This run uses the ASAP7 PDK with modified .lib files. The gates' delay, capacitance and power values were changed, so the results differ from those of the original ASAP7. The other PDK files (.lef, .gds, wire RC) are unchanged.

--- src/rtl/mem_loader.sv ---
// Byte-stream memory loader: parses a big-endian {count, address, data words} stream and issues word writes.
// Optional checksum phase is compiled in with MEM_LOADER_CHECKSUM_EN.
module mem_loader (
  input  logic        c_CLOCK,
  input  logic        i_RESET,
  input  logic        i_START,
  input  logic [7:0]  i_BYTE,
  input  logic        f_BYTEVALID,
  output logic        o_BYTEREADY,
  output logic [15:0] o_WADDR,
  output logic [15:0] o_WDATA,
  output logic        f_WRITE,
  output logic        o_CPUHOLD,
  output logic        o_DONE,
  output logic        o_ERROR
);

  typedef enum logic [3:0] {
    IDLE    = 4'd0,
    LEN_HI  = 4'd1,
    LEN_LO  = 4'd2,
    ADDR_HI = 4'd3,
    ADDR_LO = 4'd4,
    DATA_HI = 4'd5,
    DATA_LO = 4'd6,
    WRITE   = 4'd7,
`ifdef MEM_LOADER_CHECKSUM_EN
    CSUM_HI = 4'd8,
    CSUM_LO = 4'd9,
`endif
    DONE    = 4'd10
  } state_t;

`ifdef MEM_LOADER_CHECKSUM_EN
  localparam state_t END_STATE = CSUM_HI;
`else
  localparam state_t END_STATE = DONE;
`endif

  state_t      state_r;
  state_t      state_s;
  logic [15:0] count_r;
  logic [15:0] count_s;
  logic [15:0] addr_r;
  logic [15:0] addr_s;
  logic [7:0]  hi_byte_r;
  logic [7:0]  hi_byte_s;
  logic [15:0] waddr_r;
  logic [15:0] waddr_s;
  logic [15:0] wdata_r;
  logic [15:0] wdata_s;
  logic        write_r;
  logic        write_s;
  logic        ready_r;
  logic        ready_s;
  logic        hold_r;
  logic        hold_s;
  logic        done_r;
  logic        done_s;
  logic        accept_s;

`ifdef MEM_LOADER_CHECKSUM_EN
  logic [15:0] sum_r;
  logic [15:0] sum_s;
  logic [7:0]  csum_hi_r;
  logic [7:0]  csum_hi_s;
  logic        error_r;
  logic        error_s;

  function automatic logic [15:0] sum16(input logic [15:0] a, input logic [15:0] b);
    sum16 = a + b;
  endfunction
`endif

  function automatic logic byte_state(input state_t s);
    case (s)
      LEN_HI, LEN_LO, ADDR_HI, ADDR_LO, DATA_HI, DATA_LO: byte_state = 1'b1;
`ifdef MEM_LOADER_CHECKSUM_EN
      CSUM_HI, CSUM_LO:                                   byte_state = 1'b1;
`endif
      default:                                            byte_state = 1'b0;
    endcase
  endfunction

  // ready_r mirrors the current state, so a byte is taken exactly when the handshake completes
  assign accept_s = f_BYTEVALID & ready_r;

  // Next-state and datapath next values; outputs are decoded from the next state and registered
  always_comb begin
    state_s   = state_r;
    count_s   = count_r;
    addr_s    = addr_r;
    hi_byte_s = hi_byte_r;
    waddr_s   = waddr_r;
    wdata_s   = wdata_r;
`ifdef MEM_LOADER_CHECKSUM_EN
    sum_s     = sum_r;
    csum_hi_s = csum_hi_r;
    error_s   = error_r;
`endif
    case (state_r)
      IDLE, DONE: begin
        if (i_START) begin
          state_s = LEN_HI;
`ifdef MEM_LOADER_CHECKSUM_EN
          sum_s   = 16'h0000;
          error_s = 1'b0;
`endif
        end else begin
          state_s = state_r;
        end
      end
      LEN_HI: begin
        if (accept_s) begin
          count_s = {i_BYTE, count_r[7:0]};
          state_s = LEN_LO;
        end else begin
          state_s = state_r;
        end
      end
      LEN_LO: begin
        if (accept_s) begin
          count_s = {count_r[15:8], i_BYTE};
          state_s = ADDR_HI;
        end else begin
          state_s = state_r;
        end
      end
      ADDR_HI: begin
        if (accept_s) begin
          addr_s  = {i_BYTE, addr_r[7:0]};
          state_s = ADDR_LO;
        end else begin
          state_s = state_r;
        end
      end
      ADDR_LO: begin
        if (accept_s) begin
          addr_s  = {addr_r[15:8], i_BYTE};
          state_s = (count_r != 16'h0000) ? DATA_HI : END_STATE;
        end else begin
          state_s = state_r;
        end
      end
      DATA_HI: begin
        if (accept_s) begin
          hi_byte_s = i_BYTE;
          state_s   = DATA_LO;
        end else begin
          state_s = state_r;
        end
      end
      DATA_LO: begin
        // Output registers load here so they present the word throughout WRITE and hold afterwards
        if (accept_s) begin
          waddr_s = addr_r;
          wdata_s = {hi_byte_r, i_BYTE};
          state_s = WRITE;
        end else begin
          state_s = state_r;
        end
      end
      WRITE: begin
        addr_s  = addr_r + 16'd1;
        count_s = count_r - 16'd1;
`ifdef MEM_LOADER_CHECKSUM_EN
        sum_s   = sum16(sum_r, wdata_r);
`endif
        state_s = (count_r != 16'd1) ? DATA_HI : END_STATE;
      end
`ifdef MEM_LOADER_CHECKSUM_EN
      CSUM_HI: begin
        if (accept_s) begin
          csum_hi_s = i_BYTE;
          state_s   = CSUM_LO;
        end else begin
          state_s = state_r;
        end
      end
      CSUM_LO: begin
        if (accept_s) begin
          error_s = ({csum_hi_r, i_BYTE} != sum_r);
          state_s = DONE;
        end else begin
          state_s = state_r;
        end
      end
`endif
      default: begin
        state_s = IDLE;
      end
    endcase
    write_s = (state_s == WRITE);
    ready_s = byte_state(state_s);
    hold_s  = (state_s != IDLE) && (state_s != DONE);
    done_s  = (state_s == DONE);
  end

  // State, datapath and registered output flops with synchronous reset
  always_ff @(posedge c_CLOCK) begin
    if (i_RESET) begin
      state_r   <= IDLE;
      count_r   <= 16'h0000;
      addr_r    <= 16'h0000;
      hi_byte_r <= 8'h00;
      waddr_r   <= 16'h0000;
      wdata_r   <= 16'h0000;
      write_r   <= 1'b0;
      ready_r   <= 1'b0;
      hold_r    <= 1'b0;
      done_r    <= 1'b0;
`ifdef MEM_LOADER_CHECKSUM_EN
      sum_r     <= 16'h0000;
      csum_hi_r <= 8'h00;
      error_r   <= 1'b0;
`endif
    end else begin
      state_r   <= state_s;
      count_r   <= count_s;
      addr_r    <= addr_s;
      hi_byte_r <= hi_byte_s;
      waddr_r   <= waddr_s;
      wdata_r   <= wdata_s;
      write_r   <= write_s;
      ready_r   <= ready_s;
      hold_r    <= hold_s;
      done_r    <= done_s;
`ifdef MEM_LOADER_CHECKSUM_EN
      sum_r     <= sum_s;
      csum_hi_r <= csum_hi_s;
      error_r   <= error_s;
`endif
    end
  end

  assign o_BYTEREADY = ready_r;
  assign o_WADDR     = waddr_r;
  assign o_WDATA     = wdata_r;
  assign f_WRITE     = write_r;
  assign o_CPUHOLD   = hold_r;
  assign o_DONE      = done_r;
`ifdef MEM_LOADER_CHECKSUM_EN
  assign o_ERROR     = error_r;
`else
  assign o_ERROR     = 1'b0;
`endif

endmodule

--- config.mk ---
export PLATFORM = asap7
export DESIGN_NAME = mem_loader
export DESIGN_NICKNAME = d
export VERILOG_FILES = /design/src/rtl/mem_loader.sv
export SDC_FILE = /design/constraint.sdc
export NUM_CORES = 1
export LEC_CHECK = 0
export BC_NLDM_LIB_FILES = /design/modified/asap7sc7p5t_AO_RVT_FF_nldm_211120.lib /design/modified/asap7sc7p5t_INVBUF_RVT_FF_nldm_220122.lib /design/modified/asap7sc7p5t_OA_RVT_FF_nldm_211120.lib /design/modified/asap7sc7p5t_SIMPLE_RVT_FF_nldm_211120.lib /design/modified/asap7sc7p5t_SEQ_RVT_FF_nldm_220123.lib
export BUFFER_PORTS_ARGS = -buffer_cell BUFx2_ASAP7_75t_R
export CAP_MARGIN = 0
export CORE_ASPECT_RATIO = 0.5
export CORE_MARGIN = 1
export CORE_UTILIZATION = 60
export CORNER = BC
export DETAILED_ROUTE_END_ITERATION = 8
export PLACE_DENSITY_LB_ADDON = 0.1
export SLEW_MARGIN = 5
export SYNTH_ARGS = -nofsm -noshare
export SYNTH_HDL_FRONTEND = slang
export SYNTH_SLANG_ARGS = --single-unit
--- constraint.sdc ---
# times in ps, capacitances in fF
create_clock -name c_CLOCK -period 500 [get_ports c_CLOCK]
set_clock_uncertainty 20 [all_clocks]
set_input_delay 25 -clock c_CLOCK [delete_from_list [all_inputs] [get_ports c_CLOCK]]
set_output_delay 25 -clock c_CLOCK [all_outputs]
set_load 2 [all_outputs]
--- asap7_excerpts/config.mk ---
# Excerpt of asap7/config.mk
# The design's config.mk overrides what is set with ?=.
export DONT_USE_CELLS          = *x1p*_ASAP7* *xp*_ASAP7*
export DONT_USE_CELLS          += SDF* ICG*
export IO_PLACER_H             ?= M4
export IO_PLACER_V             ?= M5
export PLACE_DENSITY ?= 0.60
export MIN_ROUTING_LAYER       ?= M2
export MIN_CLK_ROUTING_LAYER   ?= M4
export MAX_ROUTING_LAYER       ?= M7
--- asap7_excerpts/tech.lef ---
# Excerpt of asap7/lef/asap7_tech_1x_201209.lef
LAYER M1
  TYPE ROUTING ;
  DIRECTION VERTICAL ;
  PITCH 0.036 ;
  WIDTH 0.018 ;
END M1
LAYER M2
  TYPE ROUTING ;
  DIRECTION HORIZONTAL ;
  WIDTH 0.018 ;
  PITCH 0.045 0.036 ;
END M2
LAYER M3
  TYPE ROUTING ;
  DIRECTION VERTICAL ;
  PITCH 0.036 ;
  WIDTH 0.018 ;
END M3
LAYER M4
  TYPE ROUTING ;
  DIRECTION HORIZONTAL ;
  PITCH 0.048 ;
  WIDTH 0.024 ;
END M4
LAYER M5
  TYPE ROUTING ;
  DIRECTION VERTICAL ;
  PITCH 0.048 ;
  WIDTH 0.024 ;
END M5
LAYER M6
  TYPE ROUTING ;
  DIRECTION HORIZONTAL ;
  PITCH 0.064 ;
  WIDTH 0.032 ;
END M6
LAYER M7
  TYPE ROUTING ;
  DIRECTION VERTICAL ;
  PITCH 0.064 ;
  WIDTH 0.032 ;
  TYPE ROUTING ;
  DIRECTION VERTICAL ;
END M7
# Excerpt of asap7/lef/asap7sc7p5t_28_R_1x_220121a.lef
SITE asap7sc7p5t
  CLASS CORE ;
  SIZE 0.054 BY 0.270 ;
END asap7sc7p5t
--- asap7_excerpts/setRC.tcl ---
# Excerpt of asap7/setRC.tcl
# Resistance in kohm and capacitance in fF, per um of wire. Final timing uses extracted values instead.
set_layer_rc -layer M2 -resistance 4.62311E-02 -capacitance 1.84542E-01
set_layer_rc -layer M3 -resistance 3.63251E-02 -capacitance 1.53955E-01
set_layer_rc -layer M4 -resistance 2.03083E-02 -capacitance 1.89434E-01
set_layer_rc -layer M5 -resistance 1.93005E-02 -capacitance 1.71593E-01
set_layer_rc -layer M6 -resistance 1.18619E-02 -capacitance 1.76146E-01
set_layer_rc -layer M7 -resistance 1.25311E-02 -capacitance 1.47030E-01
set_wire_rc -signal -resistance 3.23151E-02 -capacitance 1.73323E-01
set_wire_rc -clock -resistance 5.13971E-02 -capacitance 1.44549E-01
--- asap7_excerpts/modified/cells.lib ---
/* modified .lib: these are not the original PDK's values */
/* An excerpt, not the whole library; the values are the modified ones that the flow read. It holds,
   for a selection of cell families, the type with the most total area after synthesis (run 1). Some
   cells of the worst setup path after synthesis (run 1) are included. Delay tables are given for
   some arcs of that path, cut to the rows and columns near its slews and loads. Of an arc's
   conditions, only those that set its delay on the path are kept. Further tables are examples, with
   their first few index points only. All files have the units and conditions of the first. Other
   cells, attributes and tables are omitted. */
/* /design/modified/asap7sc7p5t_AO_RVT_FF_nldm_211120.lib (modified) */
library (asap7sc7p5t_AO_RVT_FF_nldm_211120) {
  delay_model : table_lookup;
  capacitive_load_unit (1,ff);
  leakage_power_unit : "1pW";
  time_unit : "1ps";
  voltage_unit : "1V";
  nom_voltage : 0.77;
  lu_table_template (delay_template_7x7_x1) {
    variable_1 : input_net_transition;
    variable_2 : total_output_net_capacitance;
  }
  cell (AO32x1_ASAP7_75t_R) {
    area : 0.11664;
    pin (Y) {
      direction : output;
      function : "(A1 * A2 * A3) + (B1 * B2)";
      max_capacitance : 46.08;
      timing () {
        related_pin : "B1";
        timing_sense : positive_unate;
        timing_type : combinational;
        when : "(A1 * A2 * !A3 * B2)";
        cell_rise (delay_template_7x7_x1) {
          index_1 ("5, 10, 20");
          index_2 ("0.72, 1.44, 2.88");
          values ( \
            "21.2095, 24.7124, 30.56", \
            "23.0872, 26.5829, 32.4364", \
            "26.4494, 29.9387, 35.7878" \
          );
        }
      }
    }
    pin (A1) {
      direction : input;
      capacitance : 0.455865;
    }
    pin (A2) {
      direction : input;
      capacitance : 0.385184;
    }
    pin (A3) {
      direction : input;
      capacitance : 0.424307;
    }
    pin (B1) {
      direction : input;
      capacitance : 0.398445;
    }
    pin (B2) {
      direction : input;
      capacitance : 0.363333;
    }
  }
  cell (AOI21x1_ASAP7_75t_R) {
    area : 0.11664;
    leakage_power () {
      value : 123.613;
    }
    pin (Y) {
      direction : output;
      function : "(!A1 * !B) + (!A2 * !B)";
      max_capacitance : 23.04;
    }
    pin (A1) {
      direction : input;
      capacitance : 1.01663;
    }
    pin (A2) {
      direction : input;
      capacitance : 0.893611;
    }
    pin (B) {
      direction : input;
      capacitance : 1.01813;
    }
  }
}
/* /design/modified/asap7sc7p5t_INVBUF_RVT_FF_nldm_220122.lib (modified) */
library (asap7sc7p5t_INVBUF_RVT_FF_nldm_211120) {
  lu_table_template (delay_template_7x7_x1) {
    variable_1 : input_net_transition;
    variable_2 : total_output_net_capacitance;
  }
  cell (BUFx2_ASAP7_75t_R) {
    area : 0.0729;
    leakage_power () {
      value : 103.505;
    }
    pin (Y) {
      direction : output;
      function : "A";
      max_capacitance : 92.16;
    }
    pin (A) {
      direction : input;
      capacitance : 0.432782;
    }
  }
  cell (BUFx6f_ASAP7_75t_R) {
    area : 0.1458;
    pin (Y) {
      direction : output;
      function : "A";
      max_capacitance : 184.32;
      timing () {
        related_pin : "A";
        timing_sense : positive_unate;
        timing_type : combinational;
        cell_fall (delay_template_7x7_x1) {
          index_1 ("10, 20, 40");
          index_2 ("2.88, 5.76, 11.52");
          values ( \
            "14.4343, 16.1828, 19.1646", \
            "17.7558, 19.5315, 22.4586", \
            "22.5231, 24.3972, 27.4601" \
          );
        }
      }
    }
    pin (A) {
      direction : input;
      capacitance : 0.99987;
    }
  }
  cell (INVx1_ASAP7_75t_R) {
    area : 0.04374;
    leakage_power () {
      value : 29.6807;
    }
    pin (Y) {
      direction : output;
      function : "!A";
      max_capacitance : 46.08;
      timing () {
        related_pin : "A";
        timing_sense : negative_unate;
        timing_type : combinational;
        cell_rise (delay_template_7x7_x1) {
          index_1 ("5, 10");
          index_2 ("0.72, 1.44");
          values ( \
            "5.45694, 7.53187", \
            "7.00985, 9.29875" \
          );
        }
      }
    }
    pin (A) {
      direction : input;
      capacitance : 0.656367;
    }
  }
}
/* /design/modified/asap7sc7p5t_OA_RVT_FF_nldm_211120.lib (modified) */
library (asap7sc7p5t_OA_RVT_FF_nldm_211120) {
  lu_table_template (delay_template_7x7_x1) {
    variable_1 : input_net_transition;
    variable_2 : total_output_net_capacitance;
  }
  power_lut_template (power_template_7x7_x1) {
    variable_1 : input_transition_time;
    variable_2 : total_output_net_capacitance;
  }
  cell (OA211x2_ASAP7_75t_R) {
    area : 0.11664;
    leakage_power () {
      value : 127.449;
    }
    pin (Y) {
      direction : output;
      function : "(A1 * B * C) + (A2 * B * C)";
      max_capacitance : 92.16;
      internal_power () {
        related_pin : "C";
        when : "(!A1 * A2 * B)";
        rise_power (power_template_7x7_x1) {
          index_1 ("5, 10, 20");
          index_2 ("1.44, 2.88");
          values ( \
            "0.367644, 0.377255", \
            "0.364235, 0.37352", \
            "0.360003, 0.367848" \
          );
        }
      }
    }
    pin (A1) {
      direction : input;
      capacitance : 0.557401;
    }
    pin (A2) {
      direction : input;
      capacitance : 0.587532;
    }
    pin (B) {
      direction : input;
      capacitance : 0.450128;
    }
    pin (C) {
      direction : input;
      capacitance : 0.460679;
    }
  }
  cell (OAI21x1_ASAP7_75t_R) {
    area : 0.11664;
    pin (Y) {
      direction : output;
      function : "(!A1 * !A2) + (!B)";
      max_capacitance : 46.08;
      timing () {
        related_pin : "B";
        timing_sense : negative_unate;
        timing_type : combinational;
        when : "(!A1 * A2)";
        cell_rise (delay_template_7x7_x1) {
          index_1 ("10, 20, 40");
          index_2 ("0.72, 1.44");
          values ( \
            "5.25103, 6.44053", \
            "6.83338, 8.4513", \
            "8.98132, 11.1814" \
          );
        }
      }
    }
    pin (A1) {
      direction : input;
      capacitance : 1.27639;
    }
    pin (A2) {
      direction : input;
      capacitance : 1.11129;
    }
    pin (B) {
      direction : input;
      capacitance : 1.42026;
    }
  }
}
/* /design/modified/asap7sc7p5t_SIMPLE_RVT_FF_nldm_211120.lib (modified) */
library (asap7sc7p5t_SIMPLE_RVT_FF_nldm_250407) {
  lu_table_template (delay_template_7x7) {
    variable_1 : input_net_transition;
    variable_2 : total_output_net_capacitance;
  }
  power_lut_template (power_template_7x7) {
    variable_1 : input_transition_time;
    variable_2 : total_output_net_capacitance;
  }
  cell (AND3x1_ASAP7_75t_R) {
    area : 0.08748;
    cell_leakage_power : 86.4063;
    leakage_power () {
      value : 86.4063;
    }
    pin (Y) {
      direction : output;
      function : "(A * B * C)";
      max_capacitance : 46.08;
      timing () {
        related_pin : "A";
        timing_sense : positive_unate;
        timing_type : combinational;
        cell_rise (delay_template_7x7) {
          index_1 ("5, 10");
          index_2 ("0.72, 1.44");
          values ( \
            "14.912, 17.3356", \
            "16.1008, 18.5109" \
          );
        }
      }
    }
    pin (A) {
      direction : input;
      capacitance : 0.561857;
    }
    pin (B) {
      direction : input;
      capacitance : 0.526704;
    }
    pin (C) {
      direction : input;
      capacitance : 0.555059;
    }
  }
  cell (NAND2x1_ASAP7_75t_R) {
    area : 0.08748;
    cell_leakage_power : 74.4833;
    leakage_power () {
      value : 74.4833;
    }
    pin (Y) {
      direction : output;
      function : "(!A) + (!B)";
      max_capacitance : 46.08;
      timing () {
        related_pin : "A";
        timing_sense : negative_unate;
        timing_type : combinational;
        cell_rise (delay_template_7x7) {
          index_1 ("5, 10");
          index_2 ("0.72, 1.44, 2.88");
          values ( \
            "10.7018, 13.4649, 18.836", \
            "12.9637, 15.7433, 21.151" \
          );
        }
      }
      internal_power () {
        related_pin : "B";
        rise_power (power_template_7x7) {
          index_1 ("5, 10");
          index_2 ("0.72, 1.44");
          values ( \
            "0.378128, 0.413417", \
            "0.344875, 0.375492" \
          );
        }
      }
    }
    pin (A) {
      direction : input;
      capacitance : 0.949502;
    }
    pin (B) {
      direction : input;
      capacitance : 0.950884;
    }
  }
  cell (NOR2x1_ASAP7_75t_R) {
    area : 0.08748;
    cell_leakage_power : 61.9284;
    leakage_power () {
      value : 61.9284;
    }
    pin (Y) {
      direction : output;
      function : "(!A * !B)";
      max_capacitance : 46.08;
      timing () {
        related_pin : "A";
        timing_sense : negative_unate;
        timing_type : combinational;
        cell_rise (delay_template_7x7) {
          index_1 ("5, 10");
          index_2 ("0.72, 1.44, 2.88");
          values ( \
            "6.17799, 7.89804, 11.2622", \
            "7.28769, 9.06264, 12.4437" \
          );
        }
      }
    }
    pin (A) {
      direction : input;
      capacitance : 1.00228;
    }
    pin (B) {
      direction : input;
      capacitance : 1.01585;
    }
  }
  cell (OR2x2_ASAP7_75t_R) {
    area : 0.08748;
    cell_leakage_power : 155.927;
    leakage_power () {
      value : 155.927;
    }
    pin (Y) {
      direction : output;
      function : "(A) + (B)";
      max_capacitance : 92.16;
    }
    pin (A) {
      direction : input;
      capacitance : 0.631531;
    }
    pin (B) {
      direction : input;
      capacitance : 0.629246;
    }
  }
  cell (OR3x1_ASAP7_75t_R) {
    area : 0.08748;
    pin (Y) {
      direction : output;
      function : "(A) + (B) + (C)";
      max_capacitance : 46.08;
      timing () {
        related_pin : "A";
        timing_sense : positive_unate;
        timing_type : combinational;
        cell_fall (delay_template_7x7) {
          index_1 ("10, 20, 40, 80");
          index_2 ("0.72, 1.44, 2.88");
          values ( \
            "27.3075, 30.9353, 36.9839", \
            "31.3522, 34.977, 41.0259", \
            "37.6771, 41.4249, 47.6296", \
            "47.0814, 50.905, 57.1539" \
          );
        }
      }
      timing () {
        related_pin : "C";
        timing_sense : positive_unate;
        timing_type : combinational;
        cell_fall (delay_template_7x7) {
          index_1 ("5, 10, 20");
          index_2 ("0.72, 1.44, 2.88");
          values ( \
            "28.0423, 31.6876, 37.7358", \
            "29.2981, 32.942, 38.9887", \
            "31.716, 35.3431, 41.3926" \
          );
        }
      }
    }
    pin (A) {
      direction : input;
      capacitance : 0.719065;
    }
    pin (B) {
      direction : input;
      capacitance : 0.674506;
    }
    pin (C) {
      direction : input;
      capacitance : 0.710895;
    }
  }
  cell (OR5x2_ASAP7_75t_R) {
    area : 0.13122;
    pin (Y) {
      direction : output;
      function : "(A) + (B) + (C) + (D) + (E)";
      max_capacitance : 92.16;
      timing () {
        related_pin : "D";
        timing_sense : positive_unate;
        timing_type : combinational;
        cell_fall (delay_template_7x7) {
          index_1 ("20, 40, 80");
          index_2 ("2.88, 5.76");
          values ( \
            "63.1128, 71.2428", \
            "67.2616, 75.3895", \
            "73.6351, 81.9536" \
          );
        }
      }
    }
    pin (A) {
      direction : input;
      capacitance : 0.623989;
    }
    pin (B) {
      direction : input;
      capacitance : 0.574797;
    }
    pin (C) {
      direction : input;
      capacitance : 0.572609;
    }
    pin (D) {
      direction : input;
      capacitance : 0.572473;
    }
    pin (E) {
      direction : input;
      capacitance : 0.618643;
    }
  }
  cell (TIELOx1_ASAP7_75t_R) {
    area : 0.04374;
    cell_leakage_power : 1.39527;
    leakage_power () {
      value : 1.39527;
    }
    pin (L) {
      direction : output;
      function : "0";
    }
  }
  cell (XNOR2x2_ASAP7_75t_R) {
    area : 0.16038;
    cell_leakage_power : 174.432;
    leakage_power () {
      value : 174.432;
    }
    pin (Y) {
      direction : output;
      function : "(A * B) + (!A * !B)";
      max_capacitance : 92.16;
      timing () {
        related_pin : "A";
        timing_sense : non_unate;
        timing_type : combinational;
        cell_rise (delay_template_7x7) {
          index_1 ("5, 10");
          index_2 ("1.44, 2.88, 5.76");
          values ( \
            "32.3471, 35.8842, 42.2347", \
            "34.1495, 37.6951, 44.0391" \
          );
        }
      }
    }
    pin (A) {
      direction : input;
      capacitance : 0.909082;
    }
    pin (B) {
      direction : input;
      capacitance : 0.852046;
    }
  }
}
/* /design/modified/asap7sc7p5t_SEQ_RVT_FF_nldm_220123.lib (modified) */
library (asap7sc7p5t_SEQ_RVT_FF_nldm_220123) {
  lu_table_template (delay_template_7x7) {
    variable_1 : input_net_transition;
    variable_2 : total_output_net_capacitance;
  }
  power_lut_template (passive_power_template_7x1) {
    variable_1 : input_transition_time;
  }
  cell (DFFHQNx1_ASAP7_75t_R) {
    area : 0.2916;
    leakage_power () {
      value : 223.033;
    }
    pin (QN) {
      direction : output;
      function : "IQN";
      max_capacitance : 46.08;
      timing () {
        related_pin : "CLK";
        timing_sense : non_unate;
        timing_type : rising_edge;
        cell_fall (delay_template_7x7) {
          index_1 ("5, 10");
          index_2 ("2.88, 5.76");
          values ( \
            "66.9205, 81.1851", \
            "69.383, 83.6459" \
          );
        }
      }
    }
    pin (CLK) {
      direction : input;
      capacitance : 0.52201;
      internal_power () {
        when : "(!D * !QN)";
        fall_power (passive_power_template_7x1) {
          index_1 ("5, 10, 20");
          values ( \
            "1.24089, 1.23088, 1.22196" \
          );
        }
      }
    }
    pin (D) {
      direction : input;
      capacitance : 0.62135;
    }
    ff (IQN,IQNN) {
      clocked_on : "CLK";
      next_state : "!D";
    }
  }
}
# results with the modified .lib
* The excerpt's cells in the synthesized netlist (run 1)
** Cells by type
- DFFHQNx1 :: count 79, area of all instances 23.036 µm²
- NAND2x1 :: count 60, area of all instances 5.249 µm²
- OA211x2 :: count 45, area of all instances 5.249 µm²
- AOI21x1 :: count 23, area of all instances 2.683 µm²
- INVx1 :: count 57, area of all instances 2.493 µm²
- BUFx2 :: count 34, area of all instances 2.479 µm²
- AO32x1 :: count 14, area of all instances 1.633 µm²
- AND3x1 :: count 16, area of all instances 1.400 µm²
- OR2x2 :: count 15, area of all instances 1.312 µm²
- NOR2x1 :: count 13, area of all instances 1.137 µm²
- OAI21x1 :: count 6, area of all instances 0.700 µm²
- OR3x1 :: count 8, area of all instances 0.700 µm²
- XNOR2x2 :: count 3, area of all instances 0.481 µm²
- BUFx6f :: count 2, area of all instances 0.292 µm²
- OR5x2 :: count 1, area of all instances 0.131 µm²
- TIELOx1 :: count 1, area of all instances 0.044 µm²
- types not in the excerpt (24) :: count 120, area of all instances 13.457 µm²
- total :: count 497, area of all instances 62.475 µm²

* Slew, load and delay along the worst setup path after synthesis (run 1)
OpenSTA, ideal clock, no wires.
** Start of the path
- Path type :: reg-to-reg
- Launch clock arrival :: 0.0 ps
** Arcs
- DFFHQNx1 :: pins CLK to QN, edge in and out rise to fall, slew at the input 0.0 ps, fanout 5, load capacitance 3.47 fF, arc delay 67.4 ps, arrival at the output 67.4 ps
- OR5x2 :: pins D to Y, edge in and out fall to fall, slew at the input 44.3 ps, fanout 6, load capacitance 4.48 fF, arc delay 72.5 ps, arrival at the output 139.9 ps
- OR3x1 :: pins A to Y, edge in and out fall to fall, slew at the input 31.8 ps, fanout 1, load capacitance 1.00 fF, arc delay 36.5 ps, arrival at the output 176.4 ps
- BUFx6f :: pins A to Y, edge in and out fall to fall, slew at the input 14.8 ps, fanout 9, load capacitance 6.78 fF, arc delay 18.3 ps, arrival at the output 194.7 ps
- OR3x1 :: pins C to Y, edge in and out fall to fall, slew at the input 10.1 ps, fanout 1, load capacitance 1.42 fF, arc delay 32.9 ps, arrival at the output 227.6 ps
- OAI21x1 :: pins B to Y, edge in and out fall to rise, slew at the input 17.2 ps, fanout 1, load capacitance 0.40 fF, arc delay 5.7 ps, arrival at the output 233.3 ps
- AO32x1 :: pins B1 to Y, edge in and out rise to rise, slew at the input 9.9 ps, fanout 1, load capacitance 0.52 fF, arc delay 22.1 ps, arrival at the output 255.4 ps
- BUFx3 :: pins A to Y, edge in and out rise to rise, slew at the input 11.1 ps, fanout 1, load capacitance 0.62 fF, arc delay 13.5 ps, arrival at the output 268.8 ps
** At the end point
- Arrival :: 268.8 ps
- Data required time :: 456.0 ps
- Path slack :: 187.2 ps

# results with the modified .lib
==> summary.md, run 1 <==
| Metric | Value |
|---|---|
| Slew Limit Fails | `0` |
| Starting density of the core | `62.0%` |
| Nets@finish | `560` |
| Pleak | `61.5 nW` |
| # fillers | `529` |
| Crit path cell chain | `INVx1, OR4x2, OR4x1, AO21x1, AOI21x1` |
| GR Layer Usage M4 | `3.84%` |
| RSZ-0062 raised after global routing | `false` |
| Ys async rst share | `0%` |
| Largest cells by area after synthesis | `DFFHQNx1 37%, NAND2x1 8.4%, OA211x2 8.4%` |
| Synth cell types | `40` |
| Placed Cells | `557` |
| Die Ht | `slightly above 9 um` |
| Arr. time, crit path | `363 ps` |
| M2 Usage GRT | `27.0%` |
| DRC violations left | `0` |
| Most frequent cells in the layout | `79 x DFFHQNx1, 79 x BUFx2, 60 x NAND2x1` |
| Worst Hold Class | `in2reg` |
| CP delay by family, top | `simple AND/OR/NAND/NOR gates` |
| Syn nets | `509` |
| Worst-skew pair later-pin latency | `52 ps` |
| CTS root buf | `BUFx4` |
| Boundary Pins | `49` |
| GR Overflow Total | `0` |
| Via count | `4643` |
| Peak supply drop | `2990 uV` |
| CTS Buf Count | `9` |
| Horiz. Die Dim | `between 15 and 20 um` |
| Area Growth Syn to Fin | `10.9%` |
| N_diodes | `0` |
| First-pass GRT wire length | `2.01 mm` |
| Post-Synthesis Cell Area | `62.5 um^2` |
| Rel. slew slack | `a little under three fifths` |
| Yosys top cell by area | `DFFHQNx1` |
| Largest net degree at the start of global routing | `60` |
| Clock Sinks | `79` |
| Buffers added on ports | `47` |
| Critical path peak fanout | `19` |
| Critical Path End Type | `register` |
| Status | `finished clean` |
| Yosys top cell area share | `36.9%` |
| DRT antenna net count | `0` |
| Warnings, synthesis | `1` |
| Max Cap Viol | `0` |
| CP bufs+invs | `1` |
| Clock slew at reported path FFs | `~23 ps` |
| Postcts setup bufs | `0` |
| CORE AREA | `101 um^2` |
| Final worst-path cycle share | `69.9%` |
| WP data required | `~510 ps` |
| Final hold violations | `0` |
| Worst-margin pin slew | `141 ps` |
| GPL Wtd Cong | `~0.52` |
| Row Count | `26` |
| Sum of negative setup slack | `0 ps` |
| Ys flop type | `DFFHQNx1` |
| Vias per cell | `7.67` |
| Routed WL | `~1.3 mm` |
| Drt initial violations | `143` |
| Synth Instances | `approximately 500` |
| Most Crowded Layer GR | `M2` |
| Largest stage delay, worst path | `117 ps` |
| Min Tclk post-route | `350 ps` |
| Final std cells w/o fill | `605` |
| All-Layer GR Usage | `about a tenth` |
| Synthesized flop and latch total | `79` |
| Final Setup Violations | `0` |
| Critical path type | `reg2reg` |
| H-tree level count | `3` |
| Buffer depth of the longest clock path | `2` |
| Clock tree from TritonCTS | `done` |
| Cts hold-fix bufs | `30` |
| PwrDens | `approximately 12000 nW/um^2` |
| Full die area | `around 150 um^2` |
| Worst path slowest cell | `DFFHQNx1` |
| Vias in the first global route | `4129` |
| Syn_area_per_cell | `0.126 um^2` |
| Seq/Total Area, Yosys | `between 30% and 40%` |
| DRT Pass-1 Iters | `4` |
| Tot Pwr | `a little over 0.8 mW` |
| CTS resizes | `0` |
| Grt M3 use | `between 15 and 20%` |
| WL per Instance | `around 2.1 um` |
| Proportion of layout cells with a drive suffix above 1 | `about two fifths` |
| Post-DP HPWL | `approximately 840 um` |
| Startpoint Class | `register` |
| Peak Freq | `2860 MHz` |
[cells in the mapped netlist, types with 4 or more instances]
cell type	count
AND2x2	13
AND3x1	16
AND4x1	10
AND5x1	4
AO21x1	25
AO22x1	5
AO32x1	14
AOI21x1	23
BUFx2	34
DFFHQNx1	79
INVx1	57
NAND2x1	60
NOR2x1	13
OA211x2	45
OA21x2	22
OAI21x1	6
OR2x2	15
OR3x1	8
OR4x1	6
[registers in the layout, indices dropped and copies added (netlist names)]
register     flops
addr_r          16
count_r         16
o_WADDR         16
o_WDATA         16
hi_byte_r        8
state_r          4
f_WRITE          1
o_BYTEREADY      1
o_CPUHOLD        1
[cells by family after synthesis]
kind of cell | count (synthesis) | synth area share, %
buffers and inverters | 99 | 9.40
xor gates and xnor gates | 4 | 1.03
DFF | 79 | 36.9
and+or+nand+nor | 161 | 24.2
other | 1 | 0.0700
AOI/OAI and AO/OA | 153 | 28.4
[path summary, 6_finish.rpt]
check | from | end | slack (ps) | cells past startpoint
worst min register to register | o_WADDR[4] | o_WADDR[4] | 45 | 2
worst max register to register | state_r[3] | addr_r[13] | 150 | 5
worst min-delay path | i_BYTE[5] | addr_r[5] | 0.5 | 4
worst max-delay path | state_r[3] | addr_r[13] | 150 | 5
[per-stage QoR]
step | worst slack [ps] | cell area (um^2) | hold slack [ps] | util, %
floorplan | 187 | 62.5 | 9.02 | -
global placement | 162 | 64.3 | 28.9 | 63.8
detailed placement | 157 | 64.3 | 29.2 | 63.8
CTS | 152 | 69.1 | 0.0859 | 68.6
global route | 143 | 69.3 | 1.49 | 68.7
finish | 150 | 69.3 | 0.499 | 68.7
[where the power goes]
part	switching (mW)	internal, mW	total (mW)
Combinational	0.0835	0.0916	0.175
Clock	0.100	0.0919	0.192
Sequential	0.0128	0.436	0.448
Total	0.197	0.619	0.816
[final cells by class]
cell class	count	area, um^2	area share, %
Timing Repair Buffer	82	6.02	8.69
Sequential cell	79	23.0	33.3
Multi-Input combinational cell	318	33.5	48.4
Inverter	57	2.49	3.60
Tap cell	52	1.52	2.19
Clock inverter	6	1.28	1.85
Clock buffer	10	1.36	1.96
Tie cell	1	0.0437	0.0631
[metal layers]
layer	wire, um	part of all wire, %
M7	0	0
M6	1	0.078
M5	31	2.4
M4	195	15
M3	536	42
M2	512	40
[worst min-delay path, cell delays in order]
cell and delay [ps]:
BUFx2 11, BUFx2 21, NAND2x1 18, AOI221x1 17
No activity file was read; power rests on OpenSTA's default activity.
==> run 2: changes to the inputs <==
ABC_AREA = 1   (was not set)
CORE_UTILIZATION = 54   (was 60)
clock period = 320 ps   (was 500 ps; I/O delays follow)
# results with the modified .lib
==> run 2 against run 1 <==
  * First-iteration DRC count shrank 7.7%
  * Clock-buffer cell count grew 4
  * Fmax rose by 20%
  * Area after synthesis up 0.82%
  * Clock power increased by 120%
  * Die area grew 9.9%
  * Non-clock buffer count grew 15
  * Combinational power is 42% lower
  * Sequential power grew 44%
  * Via count increased by 1.4%
  * Critical endpoint is now count_r[12]
==> summary.md, run 2 <==
| Metric | Value |
|---|---|
| Status | `finished clean` |
| Largest cells by area after synthesis | `DFFHQNx1 37%, OA21x2 11%, AOI21x1 8.3%` |
| Buffers added on ports | `47` |
| Final Setup Violations | `0` |
| Clock Sinks | `79` |
| Hold_sp | `i_BYTE[5]` |
| Buffer depth of the longest clock path | `2` |
| Ys async rst share | `0%` |
| Final worst-path cycle share | `90.9%` |
| Via count | `~4.7k` |
| Min Tclk post-route | `~290 ps` |
| Worst r2r src | `state_r[3]` |
| M4 WL | `181 um` |
| Worst setup path start | `state_r[3]` |
| Clock tree from TritonCTS | `done` |
| Post-synth top cells | `79 x DFFHQNx1, 69 x INVx1, 67 x OA21x2` |
| Nets@finish | `roughly 600` |
| WL per Instance | `1.97 um` |
| Peak Freq | `3440 MHz` |
| H-tree level count | `3` |
| M2 wire length | `roughly 560 um` |
| Worst-margin pin slew | `92.9 ps` |
| Pleak | `~65 nW` |
| CTS resizes | `0` |
| Util after Layout | `65.2%` |
| GR Overflow Total | `0` |
| DRC violations left | `0` |
| Seq/Total Area, Yosys | `36.6%` |
| Die Ht | `9.64 um` |
| Hold Slack | `3.56 ps` |
| Final std cells w/o fill | `approximately 660` |
| Most frequent cells in the layout | `87 x BUFx2, 79 x DFFHQNx1, 69 x INVx1` |
| Horiz. Die Dim | `17.3 um` |
| N_diodes | `0` |
| M3 wire len | `529 um` |
| First-pass GRT wire length | `approximately 2.1 mm` |
| Post-DP HPWL | `905 um` |
| Vias per cell | `between 7 and 8` |
| Synth cell types | `34` |
| Area Growth Syn to Fin | `14.9%` |
| Max Cap Viol | `0` |
| DRT Pass-1 Iters | `2` |
| Routed WL | `~1.3 mm` |
| Most common cell after layout, fill and taps aside | `BUFx2` |
| Warnings, synthesis | `1` |
| DRT antenna net count | `0` |
| WP data required | `about 330 ps` |
| Drt initial violations | `132` |
| Syn_area_per_cell | `0.121 um^2` |
| Startpoint Class | `register` |
| Largest net degree at the start of global routing | `43` |
| Boundary Pins | `49` |
| CTS Buf Count | `9` |
| CTS root buf | `BUFx4` |
| Post-Synthesis Cell Area | `63.0 um^2` |
| Slew Limit Fails | `0` |
| Syn nets | `531` |
| Worst-skew pair later-pin latency | `51 ps` |
| Rel. slew slack | `71.0%` |
| CORE AREA | `111 um^2` |
| Yosys top cell area share | `36.6%` |
| Yosys top cell by area | `DFFHQNx1` |
| Row Count | `27` |
| Peak supply drop | `approximately 5000 uV` |
| Placed Cells | `600` |
| RSZ-0062 raised after global routing | `false` |
| Clock slew at reported path FFs | `21 ps` |
| Vias in the first global route | `4233` |
| Full die area | `166 um^2` |
| Critical path peak fanout | `18` |
| Critical Path End Type | `register` |
| PwrDens | `16100 nW/um^2` |
| Top-count cell post-synth | `DFFHQNx1` |
| Arr. time, crit path | `304 ps` |
| Worst Hold Class | `in2reg` |
| Proportion of layout cells with a drive suffix above 1 | `36.4%` |
| Ys flop type | `DFFHQNx1` |
| Critical path type | `reg2reg` |
| All-Layer GR Usage | `9.98%` |
| Synthesized flop and latch total | `79` |
| Starting density of the core | `56.7%` |
| GPL Wtd Cong | `roughly 0.56` |
| Sum of negative setup slack | `0 ps` |
| Synth Instances | `just over 500` |
| Final hold violations | `0` |
-- run 2: where the power goes --
| part | internal, mW | switching (mW) |
|---|---|---|
| combinational | 0.0495 | 0.0527 |
| clock | 0.271 | 0.144 |
| sequential | 0.642 | 0.00529 |
| total | 0.962 | 0.202 |
-- run 2: what timing repair did --
item,CTS,global route
hold buffers,40,0
setup buffers,0,0
hold endpoints to repair,55,0
-- run 2: metal layers --
layer	vias to the layer above	share of wire, %	track usage, %
M7	-	0	0
M6	0	0	0
M4	30	14	3.75
M5	0	2.1	2.34
M2	2515	43	25.8
M3	291	41	16.8
M1	1873	-	-
-- run 2: area by class of cell --
cell class | instances | area, um^2
clock buffers | 14 | 2.78
inverters | 77 | 3.62
tie cells | 1 | 0.0437
repair buffers | 97 | 7.28
fillers | 602 | 38.7
well taps | 54 | 1.57
clock inverters | 2 | 0.467
flip-flops and latches | 79 | 23.0
multi-input cells | 332 | 33.6
-- run 2: metrics by stage --
stage               setup slack [ps]  area (um^2)  power (mW)
global placement                44.9         66.2       0.766
global route                    24.4         72.4        1.18
CTS                             32.7         72.4        1.17
finish                          29.2         72.4        1.16
detailed placement              40.7         66.2       0.766
floorplan                       63.2         63.0       0.753
-- run 2: path summary, 6_finish.rpt --
| path | end | slack, ps | cells after the start |
|---|---|---|---|
| worst min-delay path | count_r[5] | 4 | 6 |
| worst max register to register | count_r[12] | 29 | 9 |
| worst min register to register | o_WADDR[0] | 36 | 1 |
| worst max-delay path | count_r[12] | 29 | 9 |
-- run 2: critical path, stage by stage (launching register included) --
cell and delay (ps):
DFFHQNx1 92, INVx5 11, NOR2x2 12, AND2x4 22, BUFx3 33, NOR2x2 21
INVx2 14, AND3x1 19, AOI21x1 9, AOI21x1 12
-- run 2: cell families (layout without fill, tap and decap cells) --
kind of cell / Yosys count / count (layout) / synth area share [%]
AO/OA/AOI/OAI: 201 / 201 / 33.7
XOR/XNOR: 3 / 3 / 0.764
buffers and inverters: 107 / 190 / 10.1
flip-flops: 79 / 79 / 36.6
other: 1 / 1 / 0.0694
AND/OR/NAND/NOR: 128 / 128 / 18.9
